Note: the PDK is modified. The flow below ran on IHP SG13G2 with a modified .lib file, in which the cells' delays, pin capacitances and power were randomly rescaled. The results are therefore not those of the original IHP SG13G2. The other PDK files (.lef, .gds, wire RC) are unchanged.

## src/rtl/ram_master_pkg.sv

```systemverilog
// ram_master_pkg: shared FSM state encoding and width constants for ram_master.
package ram_master_pkg;
    typedef enum logic [2:0] {IDLE, WR, RD_ADDR, RD_WAIT, RD_DATA} state_e;
    localparam int WSW = 3;
    localparam int LW_DEFAULT = 4;
endpackage

```

## src/rtl/ram_master.sv

```systemverilog
// ram_master: host valid/ready requests to synchronous RAM strobe cycles with WS read wait states.
// Define RAM_MASTER_BURST_EN to add REQ_LEN and multi-word read bursts.
module ram_master
    import ram_master_pkg::*;
#(
    parameter int AW = 16,
    parameter int DW = 32,
    parameter int WS = 0
`ifdef RAM_MASTER_BURST_EN
    , parameter int LW = LW_DEFAULT
`endif
) (
    input  logic            CLK,
    input  logic            nRES,
    input  logic            REQ_VALID,
    output logic            REQ_READY,
    input  logic            REQ_WE,
    input  logic [DW/8-1:0] REQ_BE,
    input  logic [AW-1:0]   REQ_A,
    input  logic [DW-1:0]   REQ_D,
`ifdef RAM_MASTER_BURST_EN
    input  logic [LW-1:0]   REQ_LEN,
`endif
    output logic            RSP_VALID,
    output logic [DW-1:0]   RSP_D,
    output logic            BUSY,
    output logic            RAM_nCE,
    output logic            RAM_nWE,
    output logic            RAM_nOE,
    output logic [DW/8-1:0] RAM_nBE,
    output logic [AW-1:0]   RAM_A,
    output logic [DW-1:0]   RAM_DO,
    input  logic [DW-1:0]   RAM_DI
);
`ifndef RAM_MASTER_BURST_EN
    localparam int LW = LW_DEFAULT;
`endif
    state_e          state_q;
    logic            nce_q, nwe_q, noe_q, rsp_v_q;
    logic [DW/8-1:0] nbe_q;
    logic [AW-1:0]   a_q;
    logic [DW-1:0]   do_q, rsp_d_q;
    logic [WSW-1:0]  cnt_q;
    logic [LW-1:0]   len_q, req_len;

`ifdef RAM_MASTER_BURST_EN
    assign req_len = REQ_LEN;
`else
    assign req_len = '0;
`endif

    assign REQ_READY = state_q == IDLE;
    assign BUSY      = state_q != IDLE;
    assign RSP_VALID = rsp_v_q;
    assign RSP_D     = rsp_d_q;
    assign RAM_nCE   = nce_q;
    assign RAM_nWE   = nwe_q;
    assign RAM_nOE   = noe_q;
    assign RAM_nBE   = nbe_q;
    assign RAM_A     = a_q;
    assign RAM_DO    = do_q;

    // RAM read data lags its address by one edge, so the next burst address
    // is issued on the edge entering RD_DATA while the current word is captured.
    always_ff @(posedge CLK or negedge nRES) begin
        if (!nRES) begin
            state_q <= IDLE;
            nce_q   <= 1'b1;
            nwe_q   <= 1'b1;
            noe_q   <= 1'b1;
            nbe_q   <= '1;
            a_q     <= '0;
            do_q    <= '0;
            rsp_v_q <= 1'b0;
            rsp_d_q <= '0;
            cnt_q   <= '0;
            len_q   <= '0;
        end else begin
            rsp_v_q <= 1'b0;
            case (state_q)
                IDLE: if (REQ_VALID) begin
                    a_q   <= REQ_A;
                    nce_q <= 1'b0;
                    if (REQ_WE) begin
                        state_q <= WR;
                        nwe_q   <= 1'b0;
                        nbe_q   <= ~REQ_BE;
                        do_q    <= REQ_D;
                    end else begin
                        state_q <= RD_ADDR;
                        noe_q   <= 1'b0;
                        len_q   <= req_len;
                    end
                end
                WR: begin
                    state_q <= IDLE;
                    nce_q   <= 1'b1;
                    nwe_q   <= 1'b1;
                    nbe_q   <= '1;
                end
                RD_ADDR: begin
                    state_q <= (WS > 0) ? RD_WAIT : RD_DATA;
                    cnt_q   <= WSW'(WS - 1);
                    if (WS == 0 && len_q != '0) a_q <= a_q + AW'(1);
                end
                RD_WAIT: begin
                    if (cnt_q == '0) begin
                        state_q <= RD_DATA;
                        if (len_q != '0) a_q <= a_q + AW'(1);
                    end else begin
                        cnt_q <= cnt_q - WSW'(1);
                    end
                end
                RD_DATA: begin
                    rsp_v_q <= 1'b1;
                    rsp_d_q <= RAM_DI;
                    if (len_q == '0) begin
                        state_q <= IDLE;
                        nce_q   <= 1'b1;
                        noe_q   <= 1'b1;
                    end else begin
                        len_q   <= len_q - LW'(1);
                        state_q <= (WS > 0) ? RD_WAIT : RD_DATA;
                        cnt_q   <= WSW'(WS - 1);
                        if (WS == 0 && len_q > LW'(1)) a_q <= a_q + AW'(1);
                    end
                end
                default: state_q <= IDLE;
            endcase
        end
    end
endmodule

```

## config.mk

```make
export PLATFORM = ihp-sg13g2
export DESIGN_NAME = ram_master
export DESIGN_NICKNAME = d
export VERILOG_FILES = /design/src/rtl/ram_master_pkg.sv /design/src/rtl/ram_master.sv
export SDC_FILE = /design/constraint.sdc
export NUM_CORES = 1
export LEC_CHECK = 0
export ABC_AREA = 1
export BUFFER_PORTS_ARGS = -buffer_cell sg13g2_buf_4
export CAP_MARGIN = 10
export CORE_ASPECT_RATIO = 0.9
export CORE_UTILIZATION = 40
export CTS_CLUSTER_SIZE = 5
export DETAILED_ROUTE_END_ITERATION = 8
export LIB_FILES = /design/modified/sg13g2_stdcell_typ_1p20V_25C.lib
export PLACE_DENSITY_LB_ADDON = 0.25
export REMOVE_ABC_BUFFERS = 1
export SLEW_MARGIN = 30
export SYNTH_ARGS = -nofsm -noshare
export SYNTH_HDL_FRONTEND = slang
export SYNTH_SLANG_ARGS = --single-unit
```

## constraint.sdc

```tcl
create_clock -name CLK -period 5.4 [get_ports CLK]
set_clock_uncertainty 0.15 [all_clocks]
set_input_delay 0.54 -clock CLK [delete_from_list [all_inputs] [get_ports CLK]]
set_output_delay 0.54 -clock CLK [all_outputs]
set_load 0.005 [all_outputs]
```

## ihp-sg13g2_excerpts/config.mk

```make
# Some lines of ihp-sg13g2/config.mk
# A value set with ?= is a default, which the design's own settings replace.
export DONT_USE_CELLS += \
sg13g2_lgcp_1 \
sg13g2_sighold \
sg13g2_slgcp_1 \
sg13g2_dfrbp_2
export IO_PLACER_V ?= Metal2
export IO_PLACER_H ?= Metal3
export MIN_ROUTING_LAYER    ?= Metal2
export MAX_ROUTING_LAYER    ?= Metal5
```

## ihp-sg13g2_excerpts/tech.lef

```lef
# Some lines of ihp-sg13g2/lef/sg13g2_tech.lef
LAYER Metal1
  TYPE ROUTING ;
  DIRECTION HORIZONTAL ;
  PITCH 0.42 ;
  WIDTH 0.16 ;
END Metal1
LAYER Metal2
  TYPE ROUTING ;
  DIRECTION VERTICAL ;
  PITCH 0.48 ;
  WIDTH 0.20 ;
END Metal2
LAYER Metal3
  TYPE ROUTING ;
  DIRECTION HORIZONTAL ;
  PITCH 0.42 ;
  WIDTH 0.20 ;
END Metal3
LAYER Metal4
  TYPE ROUTING ;
  DIRECTION VERTICAL ;
  PITCH 0.48 ;
  WIDTH 0.20 ;
END Metal4
LAYER Metal5
  TYPE ROUTING ;
  DIRECTION HORIZONTAL ;
  PITCH 0.42 ;
  WIDTH 0.20 ;
END Metal5
# Some lines of ihp-sg13g2/lef/sg13g2_stdcell.lef
SITE CoreSite
  CLASS CORE ;
  SIZE 0.48 BY 3.78 ;
END CoreSite
```

## ihp-sg13g2_excerpts/setRC.tcl

```tcl
# Some lines of ihp-sg13g2/setRC.tcl
# kohm/um and pF/um, for estimates until the routed wires are extracted.
set_layer_rc -layer Metal2 -resistance 2.53519E-03 -capacitance 1.69121E-04
set_layer_rc -layer Metal3 -resistance 1.54329E-03 -capacitance 1.82832E-04
set_layer_rc -layer Metal4 -resistance 6.31424E-04 -capacitance 1.66454E-04
set_layer_rc -layer Metal5 -resistance 6.84051E-04 -capacitance 8.57431E-05
set_wire_rc -signal -resistance 2.07259E-03 -capacitance 1.73072E-04
set_wire_rc -clock -resistance 2.48603E-03 -capacitance 1.44812E-04
```

## ihp-sg13g2_excerpts/modified/cells.lib

```liberty
/* Modified .lib (not the original IHP SG13G2 values) */
/* Excerpt of the modified library that the flow read. Cells: for some kinds of gate, the type with
   the most instances after synthesis of the first run. It also covers part of the worst setup path
   after synthesis of the first run. Some of that path's arcs have their delay table, with only the
   index points near the path's slews and loads. Where several tables fit an arc's edges, the
   slowest sets its delay; tables that set no delay on this path are left out. The other tables are
   samples, cut to their first index points. Everything else is left out. */
/* /design/modified/sg13g2_stdcell_typ_1p20V_25C.lib (modified) */
library (sg13g2_stdcell_typ_1p20V_25C) {
  delay_model : table_lookup;
  capacitive_load_unit (1,pf);
  leakage_power_unit : "1pW";
  time_unit : "1ns";
  voltage_unit : "1V";
  input_threshold_pct_fall : 50;
  input_threshold_pct_rise : 50;
  nom_voltage : 1.2;
  output_threshold_pct_fall : 50;
  output_threshold_pct_rise : 50;
  slew_lower_threshold_pct_fall : 20;
  slew_lower_threshold_pct_rise : 20;
  slew_upper_threshold_pct_fall : 80;
  slew_upper_threshold_pct_rise : 80;
  power_lut_template (POWER_7x7ds1) {
    variable_1 : input_transition_time;
    variable_2 : total_output_net_capacitance;
  }
  lu_table_template (TIMING_DELAY_7x7ds1) {
    variable_1 : input_net_transition;
    variable_2 : total_output_net_capacitance;
  }
  power_lut_template (passive_POWER_7x1ds1) {
    variable_1 : input_transition_time;
  }
  cell (sg13g2_a22oi_1) {
    area : 10.8486;
    cell_leakage_power : 229.127;
    pin (Y) {
      direction : "output";
      function : "!((A1*A2)+(B1*B2))";
      timing () {
        related_pin : "A1";
        timing_sense : negative_unate;
        timing_type : combinational;
        cell_rise (TIMING_DELAY_7x7ds1) {
          index_1 ("0.0186, 0.0966, 0.174");
          index_2 ("0.001, 0.0234");
          values ( \
            "0.0838167, 0.287602", \
            "0.127143, 0.339227", \
            "0.152908, 0.382197" \
          );
        }
      }
    }
    pin (A1) {
      direction : "input";
      capacitance : 0.00313465;
    }
    pin (A2) {
      direction : "input";
      capacitance : 0.00312665;
    }
    pin (B1) {
      direction : "input";
      capacitance : 0.00306825;
    }
    pin (B2) {
      direction : "input";
      capacitance : 0.00304554;
    }
  }
  cell (sg13g2_buf_4) {
    area : 14.5152;
    cell_leakage_power : 337.354;
    pin (X) {
      direction : "output";
      function : "A";
      timing () {
        related_pin : "A";
        timing_sense : positive_unate;
        timing_type : combinational;
        cell_rise (TIMING_DELAY_7x7ds1) {
          index_1 ("0.0186, 0.0966");
          index_2 ("0.001, 0.0936");
          values ( \
            "0.128261, 0.265114", \
            "0.203737, 0.342731" \
          );
        }
      }
    }
    pin (A) {
      direction : "input";
      capacitance : 0.00433152;
    }
  }
  cell (sg13g2_dfrbpq_1) {
    area : 48.9888;
    cell_leakage_power : 602.409;
    pin (Q) {
      direction : "output";
      function : "IQ";
      timing () {
        related_pin : "CLK";
        timing_sense : non_unate;
        timing_type : rising_edge;
        cell_rise (TIMING_DELAY_7x7ds1) {
          index_1 ("0.0186, 0.0966");
          index_2 ("0.001, 0.0234");
          values ( \
            "0.215711, 0.305747", \
            "0.267559, 0.358389" \
          );
        }
      }
    }
    pin (CLK) {
      direction : "input";
      capacitance : 0.00301895;
      internal_power () {
        rise_power (passive_POWER_7x1ds1) {
          index_1 ("0.0186, 0.0966");
          values ( \
            "0.00662808, 0.0063963" \
          );
        }
      }
    }
    pin (D) {
      direction : "input";
      capacitance : 0.00154739;
    }
    pin (RESET_B) {
      direction : "input";
      capacitance : 0.00554446;
    }
    ff (IQ,IQN) {
      clear : "RESET_B'";
      clocked_on : "CLK";
      next_state : "D";
    }
  }
  cell (sg13g2_inv_1) {
    area : 5.4432;
    cell_leakage_power : 63.0032;
    pin (Y) {
      direction : "output";
      function : "!(A)";
      timing () {
        related_pin : "A";
        timing_sense : negative_unate;
        timing_type : combinational;
        cell_rise (TIMING_DELAY_7x7ds1) {
          index_1 ("0.0186, 0.0966, 0.174");
          index_2 ("0.001, 0.0234, 0.039");
          values ( \
            "0.0294075, 0.121403, 0.183236", \
            "0.0569618, 0.182152, 0.246449", \
            "0.0707268, 0.230273, 0.302069" \
          );
        }
      }
    }
    pin (A) {
      direction : "input";
      capacitance : 0.00375636;
    }
  }
  cell (sg13g2_mux2_1) {
    area : 18.144;
    cell_leakage_power : 317.777;
    pin (X) {
      direction : "output";
      function : "(!S*A0)+(S*A1)";
      timing () {
        related_pin : "A0";
        timing_sense : positive_unate;
        timing_type : combinational;
        cell_rise (TIMING_DELAY_7x7ds1) {
          index_1 ("0.0186, 0.0966, 0.174");
          index_2 ("0.001, 0.0234");
          values ( \
            "0.129086, 0.244473", \
            "0.187112, 0.303043", \
            "0.226598, 0.343989" \
          );
        }
      }
      internal_power () {
        related_pin : "S";
        rise_power (POWER_7x7ds1) {
          index_1 ("0.0186, 0.0966");
          index_2 ("0.001, 0.0234");
          values ( \
            "0.00925831, 0.00964652", \
            "0.00916514, 0.00953366" \
          );
        }
      }
    }
    pin (A0) {
      direction : "input";
      capacitance : 0.00266933;
    }
    pin (A1) {
      direction : "input";
      capacitance : 0.00276923;
    }
    pin (S) {
      direction : "input";
      capacitance : 0.0048483;
    }
  }
  cell (sg13g2_nand2_1) {
    area : 7.2576;
    cell_leakage_power : 82.0581;
    pin (Y) {
      direction : "output";
      function : "!(A*B)";
    }
    pin (A) {
      direction : "input";
      capacitance : 0.00308795;
    }
    pin (B) {
      direction : "input";
      capacitance : 0.00318659;
    }
  }
  cell (sg13g2_nand2_2) {
    area : 10.8864;
    pin (Y) {
      direction : "output";
      function : "!(A*B)";
      timing () {
        related_pin : "A";
        timing_sense : negative_unate;
        timing_type : combinational;
        cell_fall (TIMING_DELAY_7x7ds1) {
          index_1 ("0.174, 0.3294, 0.6408");
          index_2 ("0.001, 0.0468");
          values ( \
            "0.0918983, 0.312881", \
            "0.11603, 0.398874", \
            "0.150998, 0.527031" \
          );
        }
      }
      timing () {
        related_pin : "B";
        timing_sense : negative_unate;
        timing_type : combinational;
        cell_fall (TIMING_DELAY_7x7ds1) {
          index_1 ("0.0186, 0.0966");
          index_2 ("0.001, 0.0468, 0.078");
          values ( \
            "0.0509805, 0.202441, 0.303509", \
            "0.0871804, 0.258633, 0.360789" \
          );
        }
      }
    }
    pin (A) {
      direction : "input";
      capacitance : 0.00598303;
    }
    pin (B) {
      direction : "input";
      capacitance : 0.00611305;
    }
  }
  cell (sg13g2_nand2b_1) {
    area : 9.072;
    pin (Y) {
      direction : "output";
      function : "!(!A_N*B)";
      timing () {
        related_pin : "B";
        timing_sense : negative_unate;
        timing_type : combinational;
        cell_rise (TIMING_DELAY_7x7ds1) {
          index_1 ("0.0186, 0.0966");
          index_2 ("0.001, 0.0234");
          values ( \
            "0.0397582, 0.137541", \
            "0.0795556, 0.203419" \
          );
        }
      }
    }
    pin (A_N) {
      direction : "input";
      capacitance : 0.00239913;
    }
    pin (B) {
      direction : "input";
      capacitance : 0.00323715;
    }
  }
  cell (sg13g2_nand3_1) {
    area : 9.072;
    pin (Y) {
      direction : "output";
      function : "!(A*B*C)";
      timing () {
        related_pin : "A";
        timing_sense : negative_unate;
        timing_type : combinational;
        cell_fall (TIMING_DELAY_7x7ds1) {
          index_1 ("0.0186, 0.0966, 0.174, 0.3294");
          index_2 ("0.001, 0.0234");
          values ( \
            "0.066773, 0.273969", \
            "0.105519, 0.329963", \
            "0.130162, 0.38354", \
            "0.164382, 0.473035" \
          );
        }
      }
    }
    pin (A) {
      direction : "input";
      capacitance : 0.00308135;
    }
    pin (B) {
      direction : "input";
      capacitance : 0.00322015;
    }
    pin (C) {
      direction : "input";
      capacitance : 0.00318771;
    }
  }
  cell (sg13g2_nor2_1) {
    area : 7.2576;
    cell_leakage_power : 111.947;
    pin (Y) {
      direction : "output";
      function : "!(A+B)";
      timing () {
        related_pin : "B";
        timing_sense : negative_unate;
        timing_type : combinational;
        cell_rise (TIMING_DELAY_7x7ds1) {
          index_1 ("0.0186, 0.0966, 0.174");
          index_2 ("0.001, 0.0234");
          values ( \
            "0.0485579, 0.230001", \
            "0.0798961, 0.278368", \
            "0.0968237, 0.323935" \
          );
        }
      }
    }
    pin (A) {
      direction : "input";
      capacitance : 0.00291905;
    }
    pin (B) {
      direction : "input";
      capacitance : 0.0028023;
    }
  }
  cell (sg13g2_o21ai_1) {
    area : 9.072;
    cell_leakage_power : 102.578;
    pin (Y) {
      direction : "output";
      function : "!((A1+A2)*B1)";
      timing () {
        related_pin : "A1";
        timing_sense : negative_unate;
        timing_type : combinational;
        cell_rise (TIMING_DELAY_7x7ds1) {
          index_1 ("0.0186, 0.0966");
          index_2 ("0.001, 0.0234, 0.039");
          values ( \
            "0.114967, 0.384638, 0.569292", \
            "0.163999, 0.440375, 0.625516" \
          );
        }
      }
      internal_power () {
        related_pin : "B1";
        rise_power (POWER_7x7ds1) {
          index_1 ("0.0186, 0.0966, 0.174");
          index_2 ("0.001, 0.0234");
          values ( \
            "0.00112199, 0.00146223", \
            "0.00102038, 0.00130586", \
            "0.00111862, 0.00121003" \
          );
        }
      }
    }
    pin (A1) {
      direction : "input";
      capacitance : 0.00468645;
    }
    pin (A2) {
      direction : "input";
      capacitance : 0.00464343;
    }
    pin (B1) {
      direction : "input";
      capacitance : 0.00446139;
    }
  }
  cell (sg13g2_xnor2_1) {
    area : 14.5152;
    cell_leakage_power : 204.505;
    pin (Y) {
      direction : "output";
      function : "!(A^B)";
      timing () {
        related_pin : "B";
        timing_sense : positive_unate;
        timing_type : combinational;
        when : "A";
        cell_rise (TIMING_DELAY_7x7ds1) {
          index_1 ("0.0966, 0.174");
          index_2 ("0.001, 0.0234");
          values ( \
            "0.102338, 0.172035", \
            "0.124113, 0.194722" \
          );
        }
      }
    }
    pin (A) {
      direction : "input";
      capacitance : 0.00747698;
    }
    pin (B) {
      direction : "input";
      capacitance : 0.00676745;
    }
  }
}
```

The following results are with the modified .lib, not the original.
======== Cells and area after synthesis of the first run, for the excerpt's cell types ========
instances and area
  cell                           number  area of all instances (sq um)
  dfrbpq_1                       98      4800.9
  mux2_1                         64      1161.2
  inv_1                          46      250.4
  nor2_1                         35      254.0
  o21ai_1                        29      263.1
  nand2_1                        27      196.0
  a22oi_1                        11      119.3
  nand3_1                        9       81.6
  buf_4                          4       58.1
  xnor2_1                        4       58.1
  nand2b_1                       4       36.3
  nand2_2                        3       32.7
  types not in the excerpt (12)  33      332.0
  all cells                      367     7643.7

======== Slew, load and delay along the worst setup path after synthesis of the first run ========
No wires, ideal clock.
start of the path
  kind .................................... reg2reg
  launch clock arrival .................... 0.0000 ns
arc by arc
  cell      timing arc  transitions   input transition (ns)  output load (pF)  arc delay (ns)  output arrival (ns)
  dfrbpq_1  CLK to Q    rise to rise  0.0000                 0.0143            0.2565          0.2565
  nand2_2   B to Y      rise to fall  0.0939                 0.0110            0.1230          0.3796
  nor3_2    C to Y      fall to rise  0.0876                 0.0093            0.1445          0.5241
  nand3_1   A to Y      rise to fall  0.1419                 0.0089            0.2048          0.7289
  nor3_2    C to Y      fall to rise  0.1732                 0.0069            0.1554          0.8843
  nand3_1   A to Y      rise to fall  0.1401                 0.0137            0.2560          1.1402
  nor3_2    C to Y      fall to rise  0.2267                 0.0121            0.2045          1.3447
  nand2_2   A to Y      rise to fall  0.1899                 0.0147            0.1621          1.5068
  nor2_1    B to Y      fall to rise  0.1251                 0.0068            0.1402          1.6470
  xnor2_1   B to Y      rise to rise  0.1251                 0.0031            0.1170          1.7640
  nand2_1   A to Y      rise to fall  0.0751                 0.0031            0.0863          1.8504
  nand2b_1  B to Y      fall to rise  0.0622                 0.0031            0.0727          1.9231
  nand2_1   A to Y      rise to fall  0.0549                 0.0016            0.0658          1.9889
at the end point
  data arrival time ....................... 1.9889 ns
  data required time ...................... 5.0755 ns
  path slack .............................. 3.0866 ns

The following results are with the modified .lib, not the original.
==> impl_metrics.env, run 1 <==
export IMPL_grt_pass1_vias=3624
export IMPL_drv_cap=0
export IMPL_final_nets=672
export IMPL_synth_most_common_cell="dfrbpq_1"
export IMPL_grt_ovfl_total=0
export IMPL_hold_class="in -> reg"
export IMPL_p_per_area_mw_per_mm2=254
export IMPL_path_class="reg -> reg"
export IMPL_syn_instance_count=367
export IMPL_yosys_area_top_type="dfrbpq_1"
export IMPL_finalSetupTns_ps=0
export IMPL_drc=0
export IMPL_grt_max_degree=17
export IMPL_synth_top_cell_area_share_pct=62.8
export IMPL_dieHeight_um=166
export IMPL_maxSlewViolCount=0
export IMPL_synth_area_leaders="dfrbpq_1 63%, mux2_1 15%, o21ai_1 3.4%"
export IMPL_syn_mean_instance_area_um2=20.8
export IMPL_ys_warn_count=1
export IMPL_drt_iter0_markers=154
export IMPL_dieWidth_um=181
export IMPL_num_vias=3166
export IMPL_cts_tree="done"
export IMPL_htree_levels=4
export IMPL_fin_ws_ps=2220
export IMPL_synth_area_mm2=0.00764
export IMPL_violations="fanout limit"
export IMPL_ys_flop_type="dfrbpq_1"
export IMPL_cp_max_fo=8
export IMPL_cts_resized=0
export IMPL_cp_required_ps=5670
export IMPL_fin_hold_ws_ps=56.2
export IMPL_grt_pass1_wl_um=25000
export IMPL_drv_fanout=1
export IMPL_cp_start_kind="flop"
export IMPL_via_per_inst=5.31
export IMPL_cts_path_max_buffers=2
export IMPL_min_period_ps=3180
export IMPL_coreArea_mm2=0.0187
export IMPL_fin_crit_sh_pct=58.8
export IMPL_pin_count=178
export IMPL_area_growth_pct=46.6
export IMPL_synth_seq_cells=98
export IMPL_dp_slack_ps=2250
export IMPL_diodes=0
export IMPL_start_util_pct=40.9
export IMPL_p_total_uw=2850
export IMPL_synth_common_cells="98 x dfrbpq_1, 64 x mux2_1, 46 x inv_1"
export IMPL_fmax_ghz=0.315
export IMPL_place_hpwl_um=13500
export IMPL_synth_cell_types=24
export IMPL_wl_um=16400
export IMPL_holdBufCountCts=0
export IMPL_gr_usage_all_layers_pct=7.36
export IMPL_hold_violations=0
export IMPL_drive_gt1_share_pct=36.6
export IMPL_setup_violations=0
export IMPL_slew_headroom_pct=80.3
export IMPL_vdd_drop_max_v=0.00377
export IMPL_clk_pin_slew_worst_paths_ps=70
export IMPL_status="finished, violations left"
export IMPL_clock_sinks=98
export IMPL_end_kind="flop"
export IMPL_dieArea_mm2=0.0300
export IMPL_gp_congestion=0.582
export IMPL_rsz0062_at_grt="no"
export IMPL_antenna_found_initial=0
export IMPL_clock_latency_ps=630
export IMPL_taps=0
export IMPL_worst_pin_slew_ps=494
export IMPL_p_leak_uw=0.791
export IMPL_cts_root_buf="buf_8"
export IMPL_wl_per_cell_um=27.4
export IMPL_cts_setup_buffers=0
export IMPL_portBuffers=177
export IMPL_cts_buffers=17
export IMPL_seq_area_frac_synth_pct=62.8
export IMPL_antenna_left=0
export IMPL_rows=34
export IMPL_cp_arrival_ps=3450
export IMPL_dr_pass1_iters=4
critical path, cell delays in order (launching register included):
cell      delay (ps)
dfrbpq_1         280
nor2_1           180
inv_1            170
nor2_1           390
inv_1            270
o21ai_1          240
nor2_1           260
inv_2            120
buf_1            280
buf_1            320
a21oi_1          130
a22oi_1          180
power breakdown:
part / internal (uW) / switching [uW]
registers: 880 / 143
clock network: 511 / 244
logic: 603 / 465
total: 1990 / 853
final cells by class:
| cell class | count | area [um2] |
|---|---|---|
| Fill cell | 929 | 7490 |
| Sequential cell | 98 | 4800 |
| Timing Repair Buffer | 210 | 2810 |
| Multi-Input combinational cell | 209 | 2450 |
| Clock buffer | 31 | 876 |
| Inverter | 48 | 269 |
cell families (layout without fill, tap and decap cells):
logic type / count (synthesis) / count (layout) / synth area share [%]
AOI/OAI and AO/OA: 52 / 52 / 6.47
xor gates and xnor gates: 4 / 4 / 0.760
buffers and inverters: 60 / 289 / 5.13
muxes: 64 / 64 / 15.2
and+or+nand+nor: 89 / 89 / 9.64
DFF: 98 / 98 / 62.8
per-stage QoR:
stage | instances | instance area (um2) | util (%)
2_1_floorplan | 355 | 7520 | -
3_3_place_gp | 565 | 10300 | 55.3
3_5_place_dp | 565 | 10300 | 55.3
4_1_cts | 596 | 11200 | 59.9
5_1_grt | 596 | 11200 | 59.9
6_report | 596 | 11200 | 59.9
registers in the layout, indices dropped and copies added (netlist names):
register	cells
RAM_DO	32
RSP_D	32
RAM_A	16
RAM_nBE	4
len_q	4
cnt_q	3
state_q	3
RAM_nCE	1
RAM_nOE	1
RAM_nWE	1
RSP_VALID	1
layer usage:
layer | up-vias | routed length, um | GRT usage, %
Metal1 | 1742 | - | -
Metal2 | 1411 | 8370 | 17.1
Metal4 | 0 | 41 | 0
Metal5 | - | 0 | 0
Metal3 | 13 | 7950 | 12.7
final timing paths:
| check | start | to | slack, ps | cells past startpoint |
|---|---|---|---|---|
| worst max-delay path | state_q[0] | RAM_A[0] | 2220 | 11 |
| worst min-delay path | REQ_BE[3] | RAM_nBE[3] | 60 | 3 |
| worst max register to register | state_q[0] | RAM_A[0] | 2220 | 11 |
| worst min register to register | len_q[3] | len_q[3] | 310 | 2 |
| max in group asynchronous | nRES | RSP_D[15] | 3350 | 4 |
| min in group asynchronous | nRES | RAM_nBE[0] | 110 | 1 |
cells in the final DEF (no fill, tap or decap), drive strengths merged:
cell and instances:
nor4 1, nor2b 2, a21oi 11, nor3 6
inv 48, nand2 30, mux2 64, a21o 1
nand3b 1, nand2b 4, xnor2 4, dfrbpq 98
buf 241, nand3 9, a22oi 11, nor2 36
o21ai 29
(Power assumes the default switching activity.)
==> run 2, diff against run 1 <==
- clock period: 5.4 -> 2.8 ns (I/O delays scaled with it)
The following results are with the modified .lib, not the original.
==> impl_metrics.env, run 2 (synthesis gave the netlist of run 1 again) <==
export IMPL_drv_cap=0
export IMPL_cpLargestDelayFamily="simple AND/OR/NAND/NOR gates"
export IMPL_fillers=800
export IMPL_final_common_cell="buf_4"
export IMPL_cts_path_max_buffers=2
export IMPL_cp_max_fo=3
export IMPL_final_area_mm2=0.0128
export IMPL_drc=0
export IMPL_area_growth_pct=67.3
export IMPL_grt_pass1_vias=4023
export IMPL_worst_pin_slew_ps=446
export IMPL_wl_metal4_um=322
export IMPL_slew_headroom_pct=82.2
export IMPL_coreArea_mm2=0.0187
export IMPL_num_vias=3622
export IMPL_gp_congestion=0.574
export IMPL_hold_violations=0
export IMPL_cp_arrival_ps=2990
export IMPL_grt_pass1_wl_um=28300
export IMPL_drive_gt1_share_pct=34.1
export IMPL_setup_violations=0
export IMPL_rows=34
export IMPL_dieArea_mm2=0.0300
export IMPL_min_period_ps=2660
export IMPL_multi_input_area_mm2=0.00248
export IMPL_cp_cell_sequence="nand2_2 -> nor3_2 -> nand3_1 -> nor3_2 -> nand3_1 -> nor3_2 -> nand2_2 -> nor3_2 -> xnor2_1 -> nand2_2 -> nand2_2 -> nand2_2"
export IMPL_place_hpwl_um=13700
export IMPL_p_per_area_mw_per_mm2=445
export IMPL_clock_sinks=98
export IMPL_fin_util_pct=68.4
export IMPL_clock_latency_ps=630
export IMPL_maxSlewViolCount=0
export IMPL_violations="fanout limit"
export IMPL_fin_crit_sh_pct=95.0
export IMPL_dr_wl_metal3_um=8100
export IMPL_dr_pass1_iters=4
export IMPL_register_area_mm2=0.00480
export IMPL_cts_tree="done"
export IMPL_rsz0062_at_grt="yes"
export IMPL_gr_usage_all_layers_pct=8.29
export IMPL_status="finished, violations left"
export IMPL_htree_levels=4
export IMPL_cts_buffers=17
export IMPL_finalSetupTns_ps=0
export IMPL_path_buf_inv=0
export IMPL_wl_per_cell_um=26.7
export IMPL_cp_start_kind="flop"
export IMPL_drt_iter0_markers=133
export IMPL_antenna_found_initial=0
export IMPL_path_class="reg -> reg"
export IMPL_start_util_pct=40.9
export IMPL_pin_count=178
export IMPL_portBuffers=177
export IMPL_wl_um=18600
export IMPL_post_layout_nonfiller_instances=695
export IMPL_dp_cells=575
export IMPL_final_nets=771
export IMPL_hold_class="in -> reg"
export IMPL_crit_slowest_cell="dfrbpq_2"
export IMPL_diodes=0
export IMPL_metal2_length_um=10100
export IMPL_cts_root_buf="buf_8"
export IMPL_end_kind="flop"
export IMPL_dieWidth_um=181
export IMPL_drv_fanout=1
export IMPL_dieHeight_um=166
export IMPL_cp_required_ps=3130
export IMPL_vdd_drop_max_v=0.00621
export IMPL_fmax_ghz=0.376
export IMPL_clk_pin_slew_worst_paths_ps=70
export IMPL_antenna_left=0
export IMPL_placed_area_mm2=0.0104
export IMPL_most_common_layout_cells="179 x buf_4, 96 x dfrbpq_1, 84 x dlygate4sd3_1, 64 x mux2_1, 45 x inv_1"
export IMPL_p_leak_uw=0.681
export IMPL_via_per_inst=5.21
export IMPL_taps=0
export IMPL_fin_hold_ws_ps=15.8
export IMPL_grt_ovfl_total=0
export IMPL_cpMostUsedCell="nand2_2"
export IMPL_grt_max_degree=17
export IMPL_critical_path_max_stage_delay_ps=300
-- run 2: per-layer routing --
metal   vias up  track usage [%]  share of wire [%]
Metal1     1944                -                  -
Metal2     1627             21.2                 55
Metal5        -                0                  0
Metal4        0           0.0743                1.7
Metal3       51             12.9                 44
-- run 2: per-stage QoR --
stage	power [uW]	setup WS (ps)
6_report	5700	139
5_1_grt	6050	-112
4_1_cts	5670	153
3_5_place_dp	4130	188
3_3_place_gp	4080	292
2_1_floorplan	2960	-1850
-- run 2: path summary, 6_finish.rpt --
kind / start / end / slack, ps / cells past startpoint
setup / recovery: RAM_A[0] / RAM_A[15] / 140 / 12
hold / removal: REQ_A[13] / RAM_A[13] / 20 / 3
hold reg to reg: RAM_nCE / RAM_nCE / 300 / 2
setup reg to reg: RAM_A[0] / RAM_A[15] / 140 / 12
min in group asynchronous: nRES / cnt_q[2] / 570 / 2
max in group asynchronous: nRES / RAM_DO[26] / 890 / 4
-- run 2: worst reg2reg max path: cells and delay by family (launching register included) --
family        cells  stage delay [ps]
xor+xnor          1              140
simple gates     11             1920
flops             1              300
-- run 2: power by group --
| part | internal, uW | switching (uW) |
|---|---|---|
| combinational | 1300 | 973 |
| clock | 987 | 459 |
| sequential | 1700 | 283 |
| total | 3980 | 1710 |
-- run 2: repair_timing --
item,in CTS,in global routing
setup endpoints to repair,0,29
hold buffers,84,0
hold endpoints to repair,84,0
setup buffers,0,5
resized for setup,0,14
-- run 2: area by class of cell --
type	instances	area share, %
clock buffer	31	6.85
inverter	48	2.11
multi-input combinational	209	19.4
sequential	98	37.6
timing repair buffer	309	34.1
==> run 3, diff against run 2 <==
- ABC_AREA: 1 -> 0
The following results are with the modified .lib, not the original.
==> impl_metrics.env, run 3 <==
export IMPL_grt_pass1_vias=4105
export IMPL_final_area_mm2=0.0129
export IMPL_final_common_cell="buf_4"
export IMPL_hold_class="reg -> reg"
export IMPL_path_buf_inv=1
export IMPL_clock_sinks=98
export IMPL_dp_slack_ps=280
export IMPL_synth_common_cells="98 x dfrbpq_1, 66 x mux2_1, 34 x o21ai_1"
export IMPL_critical_path_max_stage_delay_ps=480
export IMPL_maxSlewViolCount=0
export IMPL_p_leak_uw=0.703
export IMPL_fin_util_pct=67.8
export IMPL_crit_slowest_cell="nor4_2"
export IMPL_rrSetupSlack_ps=250
export IMPL_end_kind="flop"
export IMPL_place_hpwl_um=14300
export IMPL_cp_arrival_ps=2830
export IMPL_portBuffers=177
export IMPL_grt_ovfl_total=0
export IMPL_vdd_drop_max_v=0.00510
export IMPL_cts_setup_buffers=0
export IMPL_dieWidth_um=183
export IMPL_metal2_length_um=10800
export IMPL_violations="fanout limit"
export IMPL_cts_buffers=17
export IMPL_cts_root_buf="buf_8"
export IMPL_antenna_found_initial=0
export IMPL_ff2ff_path_depth=6
export IMPL_cp_cell_sequence="or4_1 -> a21oi_1 -> nor4_2 -> buf_1 -> o21ai_1 -> a22oi_1"
export IMPL_status="finished, violations left"
export IMPL_p_per_area_mw_per_mm2=438
export IMPL_rsz0062_at_grt="no"
export IMPL_cts_tree="done"
export IMPL_fin_crit_sh_pct=91.1
export IMPL_start_util_pct=41.7
export IMPL_seq_area_frac_synth_pct=60.6
export IMPL_final_nets=762
export IMPL_slew_headroom_pct=76.7
export IMPL_drv_cap=0
export IMPL_hold_depth=2
export IMPL_clk_pin_slew_worst_paths_ps=70
export IMPL_synth_area_leaders="dfrbpq_1 61%, mux2_1 15%, o21ai_1 3.9%"
export IMPL_post_layout_nonfiller_instances=686
export IMPL_wl_metal4_um=250
export IMPL_yosys_area_top_type="dfrbpq_1"
export IMPL_wl_per_cell_um=28.1
export IMPL_wl_um=19300
export IMPL_syn_mean_instance_area_um2=21.6
export IMPL_gr_usage_all_layers_pct=8.39
export IMPL_drc=0
export IMPL_num_vias=3789
export IMPL_synth_seq_cells=98
export IMPL_cp_start_kind="flop"
export IMPL_grt_pass1_wl_um=29600
export IMPL_hold_violations=0
export IMPL_grt_max_degree=17
export IMPL_synth_cell_types=31
export IMPL_cts_path_max_buffers=2
export IMPL_highest_layer="Metal4"
export IMPL_antenna_left=0
export IMPL_setup_violations=0
export IMPL_drive_gt1_share_pct=32.7
export IMPL_diodes=0
export IMPL_dp_cells=567
export IMPL_pin_count=178
export IMPL_min_period_ps=2550
export IMPL_dieArea_mm2=0.0309
export IMPL_via_per_inst=5.52
export IMPL_rows=34
export IMPL_dr_wl_metal3_um=8250
export IMPL_coreArea_mm2=0.0190
export IMPL_cpLargestDelayFamily="simple AND/OR/NAND/NOR gates"
export IMPL_gp_congestion=0.498
export IMPL_dieHeight_um=169
export IMPL_synth_area_mm2=0.00792
export IMPL_drt_iter0_markers=132
export IMPL_cp_required_ps=3080
export IMPL_placed_area_mm2=0.0106
export IMPL_ys_warn_count=1
export IMPL_most_common_layout_cells="181 x buf_4, 98 x dfrbpq_1, 88 x dlygate4sd3_1, 66 x mux2_1, 34 x o21ai_1"
export IMPL_cp_max_fo=7
export IMPL_dr_pass1_iters=4
export IMPL_fin_ws_ps=249
export IMPL_drv_fanout=1
export IMPL_synth_top_cell_area_share_pct=60.6
export IMPL_ys_flop_type="dfrbpq_1"
export IMPL_clock_latency_ps=630
export IMPL_worst_pin_slew_ps=585
export IMPL_taps=0
export IMPL_synth_most_common_cell="dfrbpq_1"
export IMPL_path_class="reg -> reg"
export IMPL_area_growth_pct=62.5
export IMPL_fmax_ghz=0.392
export IMPL_syn_instance_count=367
export IMPL_path_depth=6
export IMPL_htree_levels=4
## run 3: changes by cell type after synthesis, moves of 5 or more
cell,delta
nand3_1,+14
o21ai_1,+5
nor4_1,+5
a21o_1,+6
nand2_1,-11
inv_1,-16
nor2_1,-26
a21oi_1,+9
## run 3: power breakdown
part,switching [uW],internal (uW)
Combinational,897,1290
Sequential,323,1670
Clock,467,986
## run 3: cells by family (layout without fill, tap and decap cells)
| family | count (synthesis) | in the layout | synth area share (%) |
|---|---|---|---|
| simple gates | 79 | 79 | 9.23 |
| mux | 66 | 66 | 15.1 |
| flops | 98 | 98 | 60.6 |
| compound gates | 75 | 75 | 9.36 |
| buf+inv | 49 | 368 | 5.68 |
## run 3: final timing paths
check	startpoint	to
setup / recovery	len_q[0]	RAM_A[7]
hold / removal	RAM_nBE[3]	RAM_nBE[3]
setup reg to reg	len_q[0]	RAM_A[7]
hold reg to reg	RAM_nBE[3]	RAM_nBE[3]
max in group asynchronous	nRES	RSP_D[23]
min in group asynchronous	nRES	RSP_D[6]
## run 3: worst register-to-register path, stage by stage (launching register included)
cell	delay, ps
dfrbpq_1	350
or4_1	370
a21oi_1	220
nor4_2	480
buf_1	460
o21ai_1	170
a22oi_1	170
## run 3: metal layers
metal,vias to the layer above,GRT usage (%)
Metal5,-,0
Metal3,47,12.6
Metal4,0,0
Metal2,1730,21.9
Metal1,2012,-
## run 3: final cells by class
cell class | instances | area [um2]
Inverter | 31 | 171
Fill cell | 828 | 6130
Timing Repair Buffer | 306 | 4360
Sequential cell | 98 | 4800
Multi-Input combinational cell | 220 | 2670
Clock buffer | 31 | 876
## run 3: metrics by stage
stage | hold WS (ps) | total power [uW] | TNS [ps]
floorplan | 264 | 2910 | -33110
CTS | 339 | 5670 | 0
global route | 373 | 5960 | 0
finish | 329 | 5630 | 0
global placement | 293 | 4060 | 0
detailed placement | 313 | 4110 | 0
## run 3: timing repair
action,4_1_cts,5_1_grt
gates resized for setup,0,1
hold endpoints to repair,90,0
setup endpoints to repair,0,1
hold buffers,88,0
